### config.mk
export PLATFORM = ihp-sg13g2
export DESIGN_NAME = pipeline_stage1_decode
export DESIGN_NICKNAME = d
export VERILOG_FILES = /design/src/rtl/pipeline_pkg.sv /design/src/rtl/pipeline_stage1_decode.sv
export SDC_FILE = /design/constraint.sdc
export NUM_CORES = 1
export LEC_CHECK = 0
export BUFFER_PORTS_ARGS = -buffer_cell sg13g2_buf_2
export CORE_ASPECT_RATIO = 1.2
export CORE_UTILIZATION = 50
export CTS_CLUSTER_DIAMETER = 150
export CTS_CLUSTER_SIZE = 5
export DETAILED_ROUTE_END_ITERATION = 8
export GPL_TIMING_DRIVEN = 0
export PLACE_DENSITY = 0.74
export REMOVE_ABC_BUFFERS = 1
export SYNTH_ARGS = -nofsm -noshare
export SYNTH_HDL_FRONTEND = slang
export SYNTH_SLANG_ARGS = --single-unit
### constraint.sdc
create_clock -name ClockIn -period 1.4 [get_ports ClockIn]
set_input_delay 0.28 -clock ClockIn [delete_from_list [all_inputs] [get_ports ClockIn]]
set_output_delay 0.28 -clock ClockIn [all_outputs]
set_load 0.05 [all_outputs]
### src/rtl/pipeline_pkg.sv
// Shared decode definitions for pipeline stage 1: state encoding, length
// constants and the opcode length rule.
package pipeline_pkg;

    typedef enum logic [1:0] {
        IDLE   = 2'd0,
        IMM_LO = 2'd1,
        IMM_HI = 2'd2
    } state_e;

    localparam logic [1:0] LEN1   = 2'd1;
    localparam logic [1:0] LEN2   = 2'd2;
    localparam logic [1:0] LEN3   = 2'd3;
    localparam logic [7:0] NOP_OP = 8'h00;

    // Top two opcode bits select total instruction length; NOP (0x00) is 1 byte.
    function automatic logic [1:0] op_len(input logic [7:0] op);
        logic [1:0] len;
        case (op[7:6])
            2'b11:   len = LEN3;
            2'b10:   len = LEN2;
            default: len = LEN1;
        endcase
        return len;
    endfunction

endpackage

### src/rtl/pipeline_stage1_decode.sv
// Pipeline stage 1: assembles opcode plus 0..2 little-endian immediate bytes
// from the fetch byte stream and holds each complete instruction for stage 2.
module pipeline_stage1_decode
    import pipeline_pkg::*;
#(
    parameter int IMM_W = 16
) (
    input  logic             ClockIn,
    input  logic             ResetIn_n,
    input  logic [7:0]       PipeIn,
    input  logic             PipeValid,
    input  logic             Flush,
    input  logic             Stall,
    output logic [7:0]       InstrOut,
    output logic [IMM_W-1:0] ImmOut,
    output logic [1:0]       InstrLen,
    output logic             InstrValid,
    output logic             FetchSurpressOut
);

    // Handshake: a held instruction (InstrValid=1) transfers to stage 2 on any
    // cycle with Stall=0. A fetch byte is consumed only when PipeValid=1, no
    // held instruction is stalled (FetchSurpressOut=0) and Flush=0; otherwise
    // the fetch stage replays the same byte next cycle.
    state_e           state_q, state_d;
    logic [7:0]       stage_op_q, stage_op_d;
    logic [7:0]       stage_lo_q, stage_lo_d;
    logic [7:0]       instr_q, instr_d;
    logic [IMM_W-1:0] imm_q, imm_d;
    logic [1:0]       len_q, len_d;
    logic             valid_q, valid_d;

    logic             fetch_suppress;
    logic             accept;
    logic             xfer;
    logic             load;

    always_comb begin
        state_d    = state_q;
        stage_op_d = stage_op_q;
        stage_lo_d = stage_lo_q;
        instr_d    = instr_q;
        imm_d      = imm_q;
        len_d      = len_q;
        valid_d    = valid_q;
        load       = 1'b0;

        fetch_suppress = valid_q & Stall & ~Flush;
        accept         = PipeValid & ~fetch_suppress & ~Flush;
        xfer           = valid_q & ~Stall;

        if (Flush) begin
            state_d    = IDLE;
            stage_op_d = NOP_OP;
            stage_lo_d = 8'h00;
            valid_d    = 1'b0;
        end else begin
            if (accept) begin
                case (state_q)
                    IDLE: begin
                        if (op_len(PipeIn) == LEN1) begin
                            load    = 1'b1;
                            instr_d = PipeIn;
                            imm_d   = '0;
                            len_d   = LEN1;
                        end else begin
                            stage_op_d = PipeIn;
                            state_d    = IMM_LO;
                        end
                    end
                    IMM_LO: begin
                        stage_lo_d = PipeIn;
                        if (op_len(stage_op_q) == LEN2) begin
                            load    = 1'b1;
                            instr_d = stage_op_q;
                            imm_d   = IMM_W'({8'h00, PipeIn});
                            len_d   = LEN2;
                            state_d = IDLE;
                        end else begin
                            state_d = IMM_HI;
                        end
                    end
                    IMM_HI: begin
                        load    = 1'b1;
                        instr_d = stage_op_q;
                        imm_d   = IMM_W'({PipeIn, stage_lo_q});
                        len_d   = LEN3;
                        state_d = IDLE;
                    end
                    default: state_d = IDLE;
                endcase
            end
            // Load and transfer in the same cycle keep valid high: no bubble.
            if (load) begin
                valid_d = 1'b1;
            end else if (xfer) begin
                valid_d = 1'b0;
            end
        end
    end

    always_ff @(posedge ClockIn or negedge ResetIn_n) begin
        if (!ResetIn_n) begin
            state_q    <= IDLE;
            stage_op_q <= NOP_OP;
            stage_lo_q <= 8'h00;
            instr_q    <= NOP_OP;
            imm_q      <= '0;
            len_q      <= 2'd0;
            valid_q    <= 1'b0;
        end else begin
            state_q    <= state_d;
            stage_op_q <= stage_op_d;
            stage_lo_q <= stage_lo_d;
            instr_q    <= instr_d;
            imm_q      <= imm_d;
            len_q      <= len_d;
            valid_q    <= valid_d;
        end
    end

    assign InstrOut         = instr_q;
    assign ImmOut           = imm_q;
    assign InstrLen         = len_q;
    assign InstrValid       = valid_q;
    assign FetchSurpressOut = valid_q & Stall & ~Flush;

endmodule

### ihp-sg13g2_excerpts/config.mk
# From ihp-sg13g2/config.mk (excerpt)
# The design's config.mk overrides what is set with ?=.
export DONT_USE_CELLS += \
sg13g2_lgcp_1 \
sg13g2_sighold \
sg13g2_slgcp_1 \
sg13g2_dfrbp_2
export MIN_ROUTING_LAYER    ?= Metal2
export MAX_ROUTING_LAYER    ?= Metal5
### ihp-sg13g2_excerpts/tech.lef
# From ihp-sg13g2/lef/sg13g2_tech.lef (excerpt)
LAYER Metal2
  TYPE ROUTING ;
  DIRECTION VERTICAL ;
  PITCH 0.48 ;
  WIDTH 0.20 ;
END Metal2
LAYER Metal3
  TYPE ROUTING ;
  DIRECTION HORIZONTAL ;
  PITCH 0.42 ;
  WIDTH 0.20 ;
END Metal3
LAYER Metal4
  TYPE ROUTING ;
  DIRECTION VERTICAL ;
  PITCH 0.48 ;
  WIDTH 0.20 ;
END Metal4
LAYER Metal5
  TYPE ROUTING ;
  DIRECTION HORIZONTAL ;
  PITCH 0.42 ;
  WIDTH 0.20 ;
END Metal5
# From ihp-sg13g2/lef/sg13g2_stdcell.lef (excerpt)
SITE CoreSite
  CLASS CORE ;
  SIZE 0.48 BY 3.78 ;
END CoreSite
### ihp-sg13g2_excerpts/setRC.tcl
# From ihp-sg13g2/setRC.tcl (excerpt)
# Resistance in kohm and capacitance in pF, per um of wire. Final timing uses extracted values instead.
set_layer_rc -layer Metal2 -resistance 2.53519E-03 -capacitance 1.69121E-04
set_layer_rc -layer Metal3 -resistance 1.54329E-03 -capacitance 1.82832E-04
set_layer_rc -layer Metal4 -resistance 6.31424E-04 -capacitance 1.66454E-04
set_layer_rc -layer Metal5 -resistance 6.84051E-04 -capacitance 8.57431E-05
set_wire_rc -signal -resistance 2.07259E-03 -capacitance 1.73072E-04
set_wire_rc -clock -resistance 2.48603E-03 -capacitance 1.44812E-04
### ihp-sg13g2_excerpts/cells.lib
/* Excerpt of the cell library that the flow read, with its values unchanged. It holds, for a
   selection of cell families, the type with the most total area after synthesis (run 1). Some cells
   of the worst setup path after layout (run 1) are included. Some of that path's arcs have their
   delay table, in full. Where several tables fit an arc's edges, the slowest sets its delay; tables
   that set no delay on this path are left out. The other tables are samples, cut to their first
   index points. Other cells, attributes and tables are omitted. */
/* ihp-sg13g2/lib/sg13g2_stdcell_typ_1p20V_25C.lib */
library (sg13g2_stdcell_typ_1p20V_25C) {
  delay_model : table_lookup;
  capacitive_load_unit (1,pf);
  leakage_power_unit : "1pW";
  time_unit : "1ns";
  voltage_unit : "1V";
  input_threshold_pct_fall : 50;
  input_threshold_pct_rise : 50;
  nom_temperature : 25;
  nom_voltage : 1.2;
  output_threshold_pct_fall : 50;
  output_threshold_pct_rise : 50;
  slew_lower_threshold_pct_fall : 20;
  slew_lower_threshold_pct_rise : 20;
  slew_upper_threshold_pct_fall : 80;
  slew_upper_threshold_pct_rise : 80;
  operating_conditions (sg13g2_stdcell_typ_1p20V_25C) {
    process : 1;
    temperature : 25;
    voltage : 1.2;
  }
  lu_table_template (TIMING_DELAY_7x7ds1) {
    variable_1 : input_net_transition;
    variable_2 : total_output_net_capacitance;
  }
  power_lut_template (passive_POWER_7x1ds1) {
    variable_1 : input_transition_time;
  }
  cell (sg13g2_a21oi_1) {
    area : 9.072;
    cell_leakage_power : 114.477;
    pin (Y) {
      direction : "output";
      function : "!((A1*A2)+B1)";
    }
    pin (A1) {
      direction : "input";
      capacitance : 0.00301392;
    }
    pin (A2) {
      direction : "input";
      capacitance : 0.00304949;
    }
    pin (B1) {
      direction : "input";
      capacitance : 0.00287829;
    }
  }
  cell (sg13g2_buf_1) {
    area : 7.2576;
    pin (X) {
      direction : "output";
      function : "A";
      timing () {
        related_pin : "A";
        timing_sense : positive_unate;
        timing_type : combinational;
        cell_fall (TIMING_DELAY_7x7ds1) {
          index_1 ("0.0186, 0.0966, 0.174, 0.3294, 0.6408, 1.263, 2.5074");
          index_2 ("0.001, 0.0234, 0.039, 0.0648, 0.108, 0.18, 0.3");
          values ( \
            "0.0526983, 0.107891, 0.142774, 0.200168, 0.296146, 0.455843, 0.722237", \
            "0.0854813, 0.142136, 0.177085, 0.234525, 0.330515, 0.491617, 0.756459", \
            "0.105421, 0.163464, 0.198522, 0.256115, 0.352066, 0.511884, 0.778005", \
            "0.132725, 0.194589, 0.229552, 0.287209, 0.383192, 0.54323, 0.809102", \
            "0.16867, 0.237272, 0.27227, 0.32979, 0.425438, 0.585066, 0.851331", \
            "0.212305, 0.292907, 0.329177, 0.387075, 0.482603, 0.641712, 0.908017", \
            "0.262584, 0.362418, 0.402889, 0.463657, 0.559591, 0.719389, 0.985341" \
          );
        }
      }
    }
    pin (A) {
      direction : "input";
      capacitance : 0.00226339;
    }
  }
  cell (sg13g2_dfrbpq_1) {
    area : 48.9888;
    cell_leakage_power : 510.516;
    pin (Q) {
      direction : "output";
      function : "IQ";
    }
    pin (CLK) {
      direction : "input";
      capacitance : 0.00276968;
      internal_power () {
        rise_power (passive_POWER_7x1ds1) {
          index_1 ("0.0186, 0.0966");
          values ( \
            "0.0110468, 0.0106605" \
          );
        }
      }
    }
    pin (D) {
      direction : "input";
      capacitance : 0.00141962;
    }
    pin (RESET_B) {
      direction : "input";
      capacitance : 0.00508666;
    }
    ff (IQ,IQN) {
      clear : "RESET_B'";
      clocked_on : "CLK";
      next_state : "D";
    }
  }
  cell (sg13g2_mux2_1) {
    area : 18.144;
    cell_leakage_power : 246.339;
    pin (X) {
      direction : "output";
      function : "(!S*A0)+(S*A1)";
      timing () {
        related_pin : "S";
        timing_sense : negative_unate;
        timing_type : combinational;
        when : "(A0 * !A1)";
        cell_rise (TIMING_DELAY_7x7ds1) {
          index_1 ("0.0186, 0.0966, 0.174, 0.3294, 0.6408, 1.263, 2.5074");
          index_2 ("0.001, 0.0234, 0.039, 0.0648, 0.108, 0.18, 0.3");
          values ( \
            "0.115562, 0.184804, 0.228487, 0.300162, 0.420002, 0.619189, 0.950864", \
            "0.148863, 0.218209, 0.261906, 0.333675, 0.453421, 0.652689, 0.984593", \
            "0.169573, 0.238893, 0.282511, 0.354227, 0.473924, 0.673092, 1.00505", \
            "0.198968, 0.268352, 0.312032, 0.383808, 0.503451, 0.702602, 1.03451", \
            "0.239616, 0.309238, 0.352924, 0.424786, 0.544443, 0.743686, 1.07545", \
            "0.291374, 0.361519, 0.405289, 0.477068, 0.596893, 0.796155, 1.12786", \
            "0.354329, 0.426147, 0.46997, 0.541779, 0.661602, 0.861093, 1.19323" \
          );
        }
      }
    }
    pin (A0) {
      direction : "input";
      capacitance : 0.00278055;
    }
    pin (A1) {
      direction : "input";
      capacitance : 0.00288461;
    }
    pin (S) {
      direction : "input";
      capacitance : 0.00505031;
    }
  }
  cell (sg13g2_nand2_1) {
    area : 7.2576;
    cell_leakage_power : 81.2456;
    pin (Y) {
      direction : "output";
      function : "!(A*B)";
    }
    pin (A) {
      direction : "input";
      capacitance : 0.00288593;
    }
    pin (B) {
      direction : "input";
      capacitance : 0.00297812;
    }
  }
  cell (sg13g2_nand3_1) {
    area : 9.072;
    pin (Y) {
      direction : "output";
      function : "!(A*B*C)";
      timing () {
        related_pin : "B";
        timing_sense : negative_unate;
        timing_type : combinational;
        cell_fall (TIMING_DELAY_7x7ds1) {
          index_1 ("0.0186, 0.0966, 0.174, 0.3294, 0.6408, 1.263, 2.5074");
          index_2 ("0.001, 0.0234, 0.039, 0.0648, 0.108, 0.18, 0.3");
          values ( \
            "0.0533148, 0.188643, 0.281644, 0.435409, 0.692412, 1.12095, 1.83511", \
            "0.0793009, 0.223065, 0.316535, 0.470481, 0.727995, 1.15692, 1.87092", \
            "0.0964369, 0.254611, 0.349713, 0.504202, 0.761771, 1.19054, 1.9057", \
            "0.119542, 0.308527, 0.411013, 0.569884, 0.82877, 1.25777, 1.97299", \
            "0.151558, 0.395689, 0.514605, 0.689952, 0.960926, 1.39386, 2.10871", \
            "0.19783, 0.52577, 0.675432, 0.886294, 1.19177, 1.65365, 2.38264", \
            "0.268195, 0.709684, 0.911292, 1.18024, 1.55747, 2.09096, 2.88425" \
          );
        }
      }
    }
    pin (A) {
      direction : "input";
      capacitance : 0.00287977;
    }
    pin (B) {
      direction : "input";
      capacitance : 0.00300949;
    }
    pin (C) {
      direction : "input";
      capacitance : 0.00297917;
    }
  }
}
Use of the excerpt's cells after synthesis (run 1)
instances and area
  library cell      count  area of all instances (um2)
  dfrbpq_1          45     2204.5
  mux2_1            27     489.9
  nand2_1           25     181.4
  a21oi_1           12     108.9
  buf_1             4      29.0
  nand3_1           1      9.1
  other types (19)  72     805.3
  total             186    3828.1

Cell delays on the worst setup path of the routed design (run 1)
With extracted wires. A load is pins plus wire; the timer also models wire resistance, so a delay can differ from the table's value at that load.

launch
  kind = input-to-reg
  input arrival = 0.2800 ns

arcs
  library cell  pins    transitions   wire delay to the input (ns)  slew at the input (ns)  fanout  load (pF)  cell delay (ns)
  buf_2         A to X  fall to fall  0.0000                        0.0001                  1       0.0028     0.0549
  buf_1         A to X  fall to fall  0.0000                        0.0177                  7       0.0410     0.1464
  buf_1         A to X  fall to fall  0.0006                        0.1317                  8       0.0414     0.1918
  nor3_2        A to Y  fall to rise  0.0006                        0.1334                  3       0.0117     0.1510
  nand3_1       B to Y  rise to fall  0.0001                        0.1106                  2       0.0113     0.1494
  buf_1         A to X  fall to fall  0.0001                        0.1225                  2       0.0067     0.1066
  buf_1         A to X  fall to fall  0.0000                        0.0328                  1       0.0060     0.0709
  buf_1         A to X  fall to fall  0.0001                        0.0281                  5       0.0362     0.1402
  mux2_1        S to X  fall to rise  0.0008                        0.1174                  1       0.0030     0.1606

at the end point
  data arrival time = 1.4541 ns
  data required time = 1.5089 ns
  setup slack = 0.0548 ns

==> results of run 1 <==
-- what timing repair did --
action | CTS | global route
pin swaps | 0 | 1
hold buffers | 0 | 0
setup buffers | 0 | 2
gates resized for setup | 4 | 1
endpoints found under the setup margin | 13 | 11
-- cells in the mapped netlist --
master,instances,area share [%]
buf_8,1,0.62
dfrbpq_1,45,58
nor3_2,1,0.43
inv_2,1,0.19
a21oi_1,12,2.8
inv_1,18,2.6
or4_1,1,0.38
o21ai_1,10,2.4
and2_1,8,1.9
buf_1,4,0.76
buf_4,2,0.76
nand2b_1,4,0.95
nor4_2,2,1.1
or2_1,2,0.47
mux2_2,6,3.1
a22oi_1,8,2.3
nor2b_1,1,0.24
nand3_1,1,0.24
nor2b_2,1,0.33
nor2_1,2,0.38
and2_2,1,0.28
nand2_1,25,4.7
nand4_1,1,0.28
mux2_1,27,13
buf_16,2,2.4
-- layer usage --
| layer | track usage (%) | up-vias | part of all wire (%) |
|---|---|---|---|
| Metal5 | 0 | - | 0 |
| Metal4 | 0.0602 | 0 | 1.5 |
| Metal3 | 9.95 | 15 | 45 |
| Metal2 | 15.5 | 667 | 53 |
| Metal1 | - | 785 | - |
-- worst max-delay path by stage --
stage / to / slack [ns] / cells past startpoint
6_report: ImmOut[5] / 0.05 / 9
5_1_grt: ImmOut[5] / 0.01 / 9
4_1_cts: ImmOut[0] / 0.02 / 8
3_5_place_dp: ImmOut[0] / -0.33 / 8
3_3_place_gp: ImmOut[3] / -0.80 / 4
2_1_floorplan: ImmOut[0] / -0.44 / 4
-- power breakdown --
part | switching, mW | internal (mW)
Sequential | 0.0393 | 1.90
Clock | 0.271 | 0.242
Combinational | 0.303 | 0.172
Total | 0.613 | 2.31
-- logic make-up after synthesis --
kind of cell	count (synthesis)	synth area share (%)
flip-flops	45	57.6
buffers and inverters	28	7.25
AO/OA/AOI/OAI	30	7.48
multiplexers	33	15.9
AND/OR/NAND/NOR	50	11.8
-- cell type report --
class / count / share of cell area, %
Clock inverter: 3 / 0.378
Sequential cell: 45 / 51.1
Inverter: 19 / 2.44
Multi-Input combinational cell: 113 / 31.2
Clock buffer: 9 / 3.02
Timing Repair Buffer: 60 / 11.9
-- registers in the layout, indices dropped and copies added (netlist names) --
register	count
InstrValid	1
stage_op_q	8
ImmOut	16
InstrLen	2
stage_lo_q	8
state_q	2
InstrOut	8
-- through the flow --
step	utilization (%)	hold slack [ns]	area [um^2]
floorplan	-	0.271	3660
global route	60.1	0.219	4320
detailed placement	57.8	0.279	4150
global placement	55.9	0.274	4020
CTS	59.9	0.222	4300
finish	60.1	0.234	4320
-- worst max-delay path, delay by kind of cell --
kind                   cells  cell delay [ns]
multiplexers               1             0.16
AND/OR/NAND/NOR            2             0.30
buffers and inverters      6             0.71
==> flow_metrics.tcl, run 1 <==
set metrics [dict create \
    status "completed" \
    finalCritPeriodShare_pct 96.1 \
    grt_overflow 0 \
    final_cell_mix "dfrbpq_1 (44), buf_2 (44), mux2_1 (27), nand2_1 (25), inv_1 (21)" \
    slowest_delay_ns 0.19 \
    max_freq_ghz 0.743 \
    cts_max_level 3 \
    drt-initial-drc-count 112 \
    initial_core_util_pct 53.3 \
    required_ns 1.51 \
    netlist_area_um2 3830 \
    avgSynthCellArea_um2 20.6 \
    cp_max_fo 8 \
    routed_wl_um 6400 \
    critPathSlowestCell "buf_1" \
    tightest_slew_ns 0.485 \
    grt_pass1_wl_um 10300 \
    ys_types 25 \
    n_tap_cell 0 \
    fin_nets 261 \
    vias_per_cell 5.89 \
    design.die.area_um2 15000 \
    timing.final.ws_setup_ns 0.0548 \
    hold_depth 3 \
    hold_path_class "in2reg" \
    antenna_found_initial 0 \
    hold_start "PipeIn[7]" \
    diodes 0 \
    ir_worst_vdd_mv 3.75 \
    multi_input_area_um2 1350 \
    drv_fanout 0 \
    rr_startpoint "state_q[1]" \
    ioPinCount 41 \
    cts_tree "built" \
    hold_viol 0 \
    post-route-min-period_ns 1.35 \
    die_y_um 131 \
    io_buffers 40 \
    clkLatencyLatePin_ns 0.23 \
    wl_per_cell_um 25.7 \
    grt_pass1_vias 1604 \
    relSlewSlack_pct 80.7 \
    dpl_worst_slack_ns -0.331 \
    grt_use_total_pct 6.25 \
    maxSlewViolCount 0 \
    metal2Wirelength_um 3390 \
    skew_ns 0.00528 \
    crit_chain "buf_2 > buf_1 > buf_1 > nor3_2 > nand3_1 > buf_1 > buf_1 > buf_1 > mux2_1" \
    cts_sinks 45 \
    syn_inst 186 \
    cpMostUsedCell "buf_1" \
    hpwl_um 4760 \
    rsz0062_at_grt "no" \
    register_area_um2 2210 \
    dr.pass1.iters 4 \
    grt_max_degree 9 \
    numCtsBuffers 9 \
    ys_seq_area_share_pct 57.6 \
    cp-startpoint "Flush" \
    vias 1467 \
    cts_buffer_depth 2 \
    drive_above_1_share_pct 26.5 \
    min_to "stage_lo_q[7]" \
    yosys_register_bits 45 \
    dp_cells 235 \
    routabilityCongestion 0.485 \
    wl_metal3_um 2910 \
    worstPathArrival_ns 1.45 \
    finalSetupTns_ns 0 \
    cp-end-kind "flip-flop" \
    drc 0 \
    p_total_mw 2.92 \
    r2r_slack_ns 0.12 \
    final_antenna_net_count 0 \
    startpoint_type "primary input" \
    fillCellCount 378 \
    powerDensity_nw_per_um2 677 \
    fp.coreArea_um2 7190 \
    crit_type "in2reg" \
    r2r.worst_path.cells 6 \
    r2r_end "InstrOut[7]" \
    yosys_warnings 1 \
    p_leak_nw 202 \
    wl_metal4_um 97 \
    num_rows 24 \
    dieWidth_um 115 \
    maxCapViolations 0 \
    area_growth_pct 12.8 \
    finalSetupViolCount 0 \
    instances_no_fill 249 \
    path_clk_slew_ns 0.05 \
    ctsRootBufferMaster "buf_4" \
]
Power figures use the tool's default switching activity.
==> inputs of run 2 (changes only) <==
==> constraint.sdc (replaced) <==
create_clock -name ClockIn -period 1.4 [get_ports ClockIn]
set_input_delay 0.21 -clock ClockIn [delete_from_list [all_inputs] [get_ports ClockIn]]
set_output_delay 0.21 -clock ClockIn [all_outputs]
set_load 0.05 [all_outputs]
==> run 2 against run 1 <==
Compared with the run above:
- clock skew about the same
- hold slack lost 0.070 ns
- critical path depth is 1 lower
- sequential share of layout area up 0.17 points
- register-to-register slack barely moved
- core utilization fell by 0.20 points
- total power about the same
- first-iteration DRC count rose by 23%
- final cell count fell by 0.80%
- largest cell class unchanged
- highest routed layer unchanged
==> flow_metrics.tcl, run 2 (synthesis gave the netlist of run 1 again) <==
set metrics [dict create \
    status "completed" \
    diodes 0 \
    vias_per_cell 5.90 \
    hold_path_class "in2reg" \
    max_freq_ghz 0.753 \
    cts_sinks 45 \
    r2r_end "InstrOut[7]" \
    combPwrFrac_pct 16.2 \
    initial_core_util_pct 53.3 \
    grt_use_total_pct 6.25 \
    cp-startpoint "Flush" \
    final_antenna_net_count 0 \
    endpoint "ImmOut[3]" \
    clkLatencyLatePin_ns 0.23 \
    rsz0062_at_grt "no" \
    p_leak_nw 203 \
    path_clk_slew_ns 0.05 \
    cts_max_level 3 \
    switching_share_pct 20.9 \
    drc 0 \
    crit_type "in2reg" \
    required_ns 1.51 \
    io_buffers 40 \
    startpoint_type "primary input" \
    timing.hold.ws_ns 0.164 \
    place_area_um2 4150 \
    r2r.worst_path.cells 6 \
    fin_nets 259 \
    finalCritPeriodShare_pct 94.9 \
    finalSetupViolCount 0 \
    worstPathArrival_ns 1.44 \
    p_total_mw 2.92 \
    ioPinCount 41 \
    cp-end-kind "flip-flop" \
    routed_wl_um 6390 \
    maxSlewViolCount 0 \
    cts-resized-gates 3 \
    ctsHoldBuffers 0 \
    seq_power_share_pct 66.2 \
    r2r_slack_ns 0.13 \
    fillCellCount 379 \
    skew_ns 0.00521 \
    ctsRootBufferMaster "buf_4" \
    hold_viol 0 \
    wl_metal4_um 120 \
    dieWidth_um 115 \
    fp.coreArea_um2 7190 \
    drv_fanout 0 \
    wl_metal3_um 2910 \
    relSlewSlack_pct 80.7 \
    rr_startpoint "state_q[1]" \
    grt_overflow 0 \
    powerDensity_nw_per_um2 679 \
    grt_max_degree 9 \
    hold_depth 3 \
    p_clk_share_pct 17.6 \
    die_y_um 131 \
    area_growth_pct 12.5 \
    cts_tree "built" \
    drt-initial-drc-count 138 \
    wl_per_cell_um 25.9 \
    final_cell_mix "dfrbpq_1 (44), buf_2 (44), mux2_1 (27), nand2_1 (25), inv_1 (21)" \
    dr.pass1.iters 4 \
    p_sw_mw 0.612 \
    final_area_um2 4310 \
    cts_buffer_depth 2 \
    p_int_mw 2.31 \
    num_rows 24 \
    cp_max_fo 8 \
    drive_above_1_share_pct 26.7 \
    largest_reg_flops 16 \
    post-route-min-period_ns 1.33 \
    hpwl_um 4760 \
    grt_pass1_wl_um 10300 \
    n_tap_cell 0 \
    ir_worst_vdd_mv 3.76 \
    vias 1458 \
    antenna_found_initial 0 \
    grt_pass1_vias 1604 \
    metal2Wirelength_um 3360 \
    post-cts-setup-buffers 0 \
    tightest_slew_ns 0.484 \
    routabilityCongestion 0.485 \
    design.die.area_um2 15000 \
    numCtsBuffers 9 \
    maxCapViolations 0 \
]
-- run 2: changes by cell type in the layout (fill, tap and decap cells not counted) --
| cell | before | now |
|---|---|---|
| buf_1 | 16 | 14 |
-- run 2: per-layer routing --
metal / GRT usage [%] / part of all wire [%]
Metal5: 0 / 0
Metal2: 15.5 / 53
Metal4: 0.0602 / 1.9
Metal3: 9.95 / 46
-- run 2: area by class of cell --
type	instances	area (um^2)	area share (%)
sequential	45	2210	51.2
multi-input combinational	113	1350	31.3
timing repair buffer	58	501	11.6
clock buffer	9	131	3.03
inverter	19	105	2.44
clock inverter	3	16.3	0.379
-- run 2: how the worst min path moves through the flow --
| stage | startpoint | slack, ns | endpoint |
|---|---|---|---|
| detailed placement | ImmOut[15] | 0.28 | ImmOut[15] |
| global placement | ImmOut[15] | 0.27 | ImmOut[15] |
| finish | PipeIn[7] | 0.16 | stage_lo_q[7] |
| floorplan | Flush | 0.26 | stage_op_q[0] |
| CTS | PipeIn[7] | 0.15 | stage_lo_q[7] |
| global route | PipeIn[7] | 0.15 | stage_lo_q[7] |
-- run 2: worst max-delay path, stage by stage --
cell and delay [ns]:
buf_2 0.05, buf_1 0.14, buf_1 0.19, nor3_2 0.15, nand3_1 0.19, buf_2 0.18, buf_2 0.16, mux2_2 0.16
-- run 2: metrics by stage --
stage	instances	util [%]	setup WS (ns)	TNS (ns)
after floorplan	177	-	-0.438	-10.25
after global placement	217	55.9	-0.727	-17.54
after detailed placement	235	57.8	-0.261	-2.84
after CTS	247	59.9	0.0454	0
after global routing	247	59.9	0.0205	0
final	247	59.9	0.0717	0
-- run 2: power by group through the flow --
stage                     Clock, mW  Combinational [mW]  Sequential (mW)
final                         0.514               0.473             1.94
after global routing          0.567               0.505             1.95
after CTS                     0.525               0.480             1.94
after detailed placement          0               0.476             1.96
after global placement            0               0.468             1.96
after floorplan                   0               0.146             2.13
==> inputs of run 3 (changes only) <==
--- a/config.mk
+++ b/config.mk
@@ -6,13 +6,15 @@
 export NUM_CORES = 1
 export LEC_CHECK = 0
 export BUFFER_PORTS_ARGS = -buffer_cell sg13g2_buf_2
+export CELL_PAD_IN_SITES_DETAIL_PLACEMENT = 1
+export CELL_PAD_IN_SITES_GLOBAL_PLACEMENT = 2
 export CORE_ASPECT_RATIO = 1.2
-export CORE_UTILIZATION = 50
+export CORE_UTILIZATION = 38
 export CTS_CLUSTER_DIAMETER = 150
 export CTS_CLUSTER_SIZE = 5
 export DETAILED_ROUTE_END_ITERATION = 8
 export GPL_TIMING_DRIVEN = 0
-export PLACE_DENSITY = 0.74
+export PLACE_DENSITY_LB_ADDON = 0.1
 export REMOVE_ABC_BUFFERS = 1
 export SYNTH_ARGS = -nofsm -noshare
 export SYNTH_HDL_FRONTEND = slang
==> run 3 against run 2 <==
Compared with the run above:
- register-to-register slack worse by 0.05 ns
- critical path type is now reg2reg
- die area is 22% higher
- non-clock buffer count is 1 higher
==> flow_metrics.tcl, run 3 (synthesis gave the netlist of run 1 again) <==
set metrics [dict create \
    ir_worst_vdd_mv 6.98 \
    antenna_found_initial 0 \
    p_int_mw 2.32 \
    cts_buffer_depth 2 \
    ctsHoldBuffers 0 \
    n_tap_cell 0 \
    io_buffers 40 \
    skew_ns 0.00546 \
    design.die.area_um2 18400 \
    grt_pass1_vias 1703 \
    maxCapViolations 0 \
    ioPinCount 41 \
    hpwl_um 5550 \
    combPwrFrac_pct 16.5 \
    die_y_um 145 \
    worstPathArrival_ns 1.44 \
    num_rows 28 \
    r2r_slack_ns 0.08 \
    routabilityCongestion 0.473 \
    cts_sinks 45 \
    post-route-min-period_ns 1.32 \
    final_cell_mix "dfrbpq_1 (44), buf_2 (43), mux2_1 (27), nand2_1 (25), inv_1 (21)" \
    final_antenna_net_count 0 \
    p_leak_nw 331 \
    p_clk_share_pct 17.9 \
    dr.pass1.iters 4 \
    path_clk_slew_ns 0.05 \
    startpoint_type "flip-flop" \
    vias_per_cell 6.01 \
    drt-initial-drc-count 83 \
    p_sw_mw 0.637 \
    status "completed" \
    grt_overflow 0 \
    hold_path_class "in2reg" \
    fp.coreArea_um2 9650 \
    initial_core_util_pct 39.7 \
    diodes 0 \
    routed_wl_um 7540 \
    area_growth_pct 13.6 \
    drive_above_1_share_pct 28.6 \
    grt_use_total_pct 6.15 \
    cts_max_level 3 \
    final_common_cell "dfrbpq_1" \
    max_freq_ghz 0.758 \
    clkLatencyLatePin_ns 0.24 \
    utilization_pct 45.1 \
    dieWidth_um 127 \
    crit_type "reg2reg" \
    ctsRootBufferMaster "buf_4" \
    maxSlewViolCount 0 \
    vias 1490 \
    cp_max_fo 8 \
    finalCritPeriodShare_pct 94.2 \
    largest_reg_flops 16 \
    wl_metal3_um 3440 \
    hold_viol 0 \
    cts_tree "built" \
    finalSetupViolCount 0 \
    seq_power_share_pct 65.6 \
    relSlewSlack_pct 80.0 \
    required_ns 1.52 \
    switching_share_pct 21.6 \
    drv_fanout 0 \
    cp-end-kind "flip-flop" \
    fin_nets 260 \
    tightest_slew_ns 0.500 \
    timing.hold.ws_ns 0.161 \
    grt_pass1_wl_um 12000 \
    wl_per_cell_um 30.4 \
    drc 0 \
    grt_max_degree 9 \
    powerDensity_nw_per_um2 679 \
    numCtsBuffers 9 \
    wl_metal4_um 2 \
    fillCellCount 656 \
    metal2Wirelength_um 4090 \
]
[run 3: cell types whose count changed in the layout (fill, tap and decap cells not counted)]
cell     delta
buf_2       -1
buf_1       -3
nor2b_2     +1
buf_4       +5
nor2b_1     -1
[run 3: stage by stage]
stage	worst slack [ns]	instances	TNS [ns]	power (mW)	instance area, um^2
2_1_floorplan	-0.438	177	-10.25	2.27	3660
3_3_place_gp	-0.798	217	-19.27	2.43	4020
3_5_place_dp	-0.362	234	-5.32	2.45	4140
4_1_cts	0.0272	247	0	2.99	4320
5_1_grt	-0.00697	248	-0.00697	3.08	4350
6_report	0.0816	248	0	2.95	4350
[run 3: power groups by stage]
stage / Sequential (mW) / Combinational [mW] / Clock [mW]
after detailed placement: 1.96 / 0.486 / 0
final: 1.94 / 0.487 / 0.528
after floorplan: 2.13 / 0.146 / 0
after global placement: 1.96 / 0.476 / 0
after global routing: 1.95 / 0.525 / 0.608
after CTS: 1.94 / 0.492 / 0.559
[run 3: final timing paths]
path / start / to / cells after the start
min in group asynchronous: ResetIn_n / stage_lo_q[6] / 2
min: PipeIn[4] / stage_lo_q[4] / 3
max reg2reg: state_q[1] / InstrOut[0] / 7
max: state_q[1] / InstrOut[0] / 7
max in group asynchronous: ResetIn_n / ImmOut[0] / 3
min reg2reg: ImmOut[15] / ImmOut[15] / 2
[run 3: final cells by class]
type | instances | area, um^2 | area share (%)
Inverter | 19 | 105 | 2.42
Clock buffer | 9 | 131 | 3.00
Clock inverter | 3 | 16.3 | 0.375
Timing Repair Buffer | 59 | 543 | 12.5
Multi-Input combinational cell | 113 | 1350 | 31.0
Sequential cell | 45 | 2210 | 50.7
[run 3: what timing repair did]
action,4_1_cts,5_1_grt
hold endpoints to repair,0,0
setup buffers,1,1
setup endpoints to repair,14,12
pin swaps,0,1
gates resized for setup,9,4
[run 3: critical path, stage by stage, from the launching register on]
cell	delay (ns)
dfrbpq_2	0.24
nor2b_2	0.14
buf_4	0.13
buf_4	0.13
or2_1	0.11
buf_4	0.15
mux2_1	0.18
mux2_1	0.12
[run 3: routing by layer]
| metal | GRT usage [%] | share of wire [%] | vias up |
|---|---|---|---|
| Metal1 | - | - | 783 |
| Metal2 | 15.6 | 54 | 705 |
| Metal3 | 9.64 | 46 | 2 |
| Metal4 | 0 | 0.027 | 0 |
| Metal5 | 0 | 0 | - |
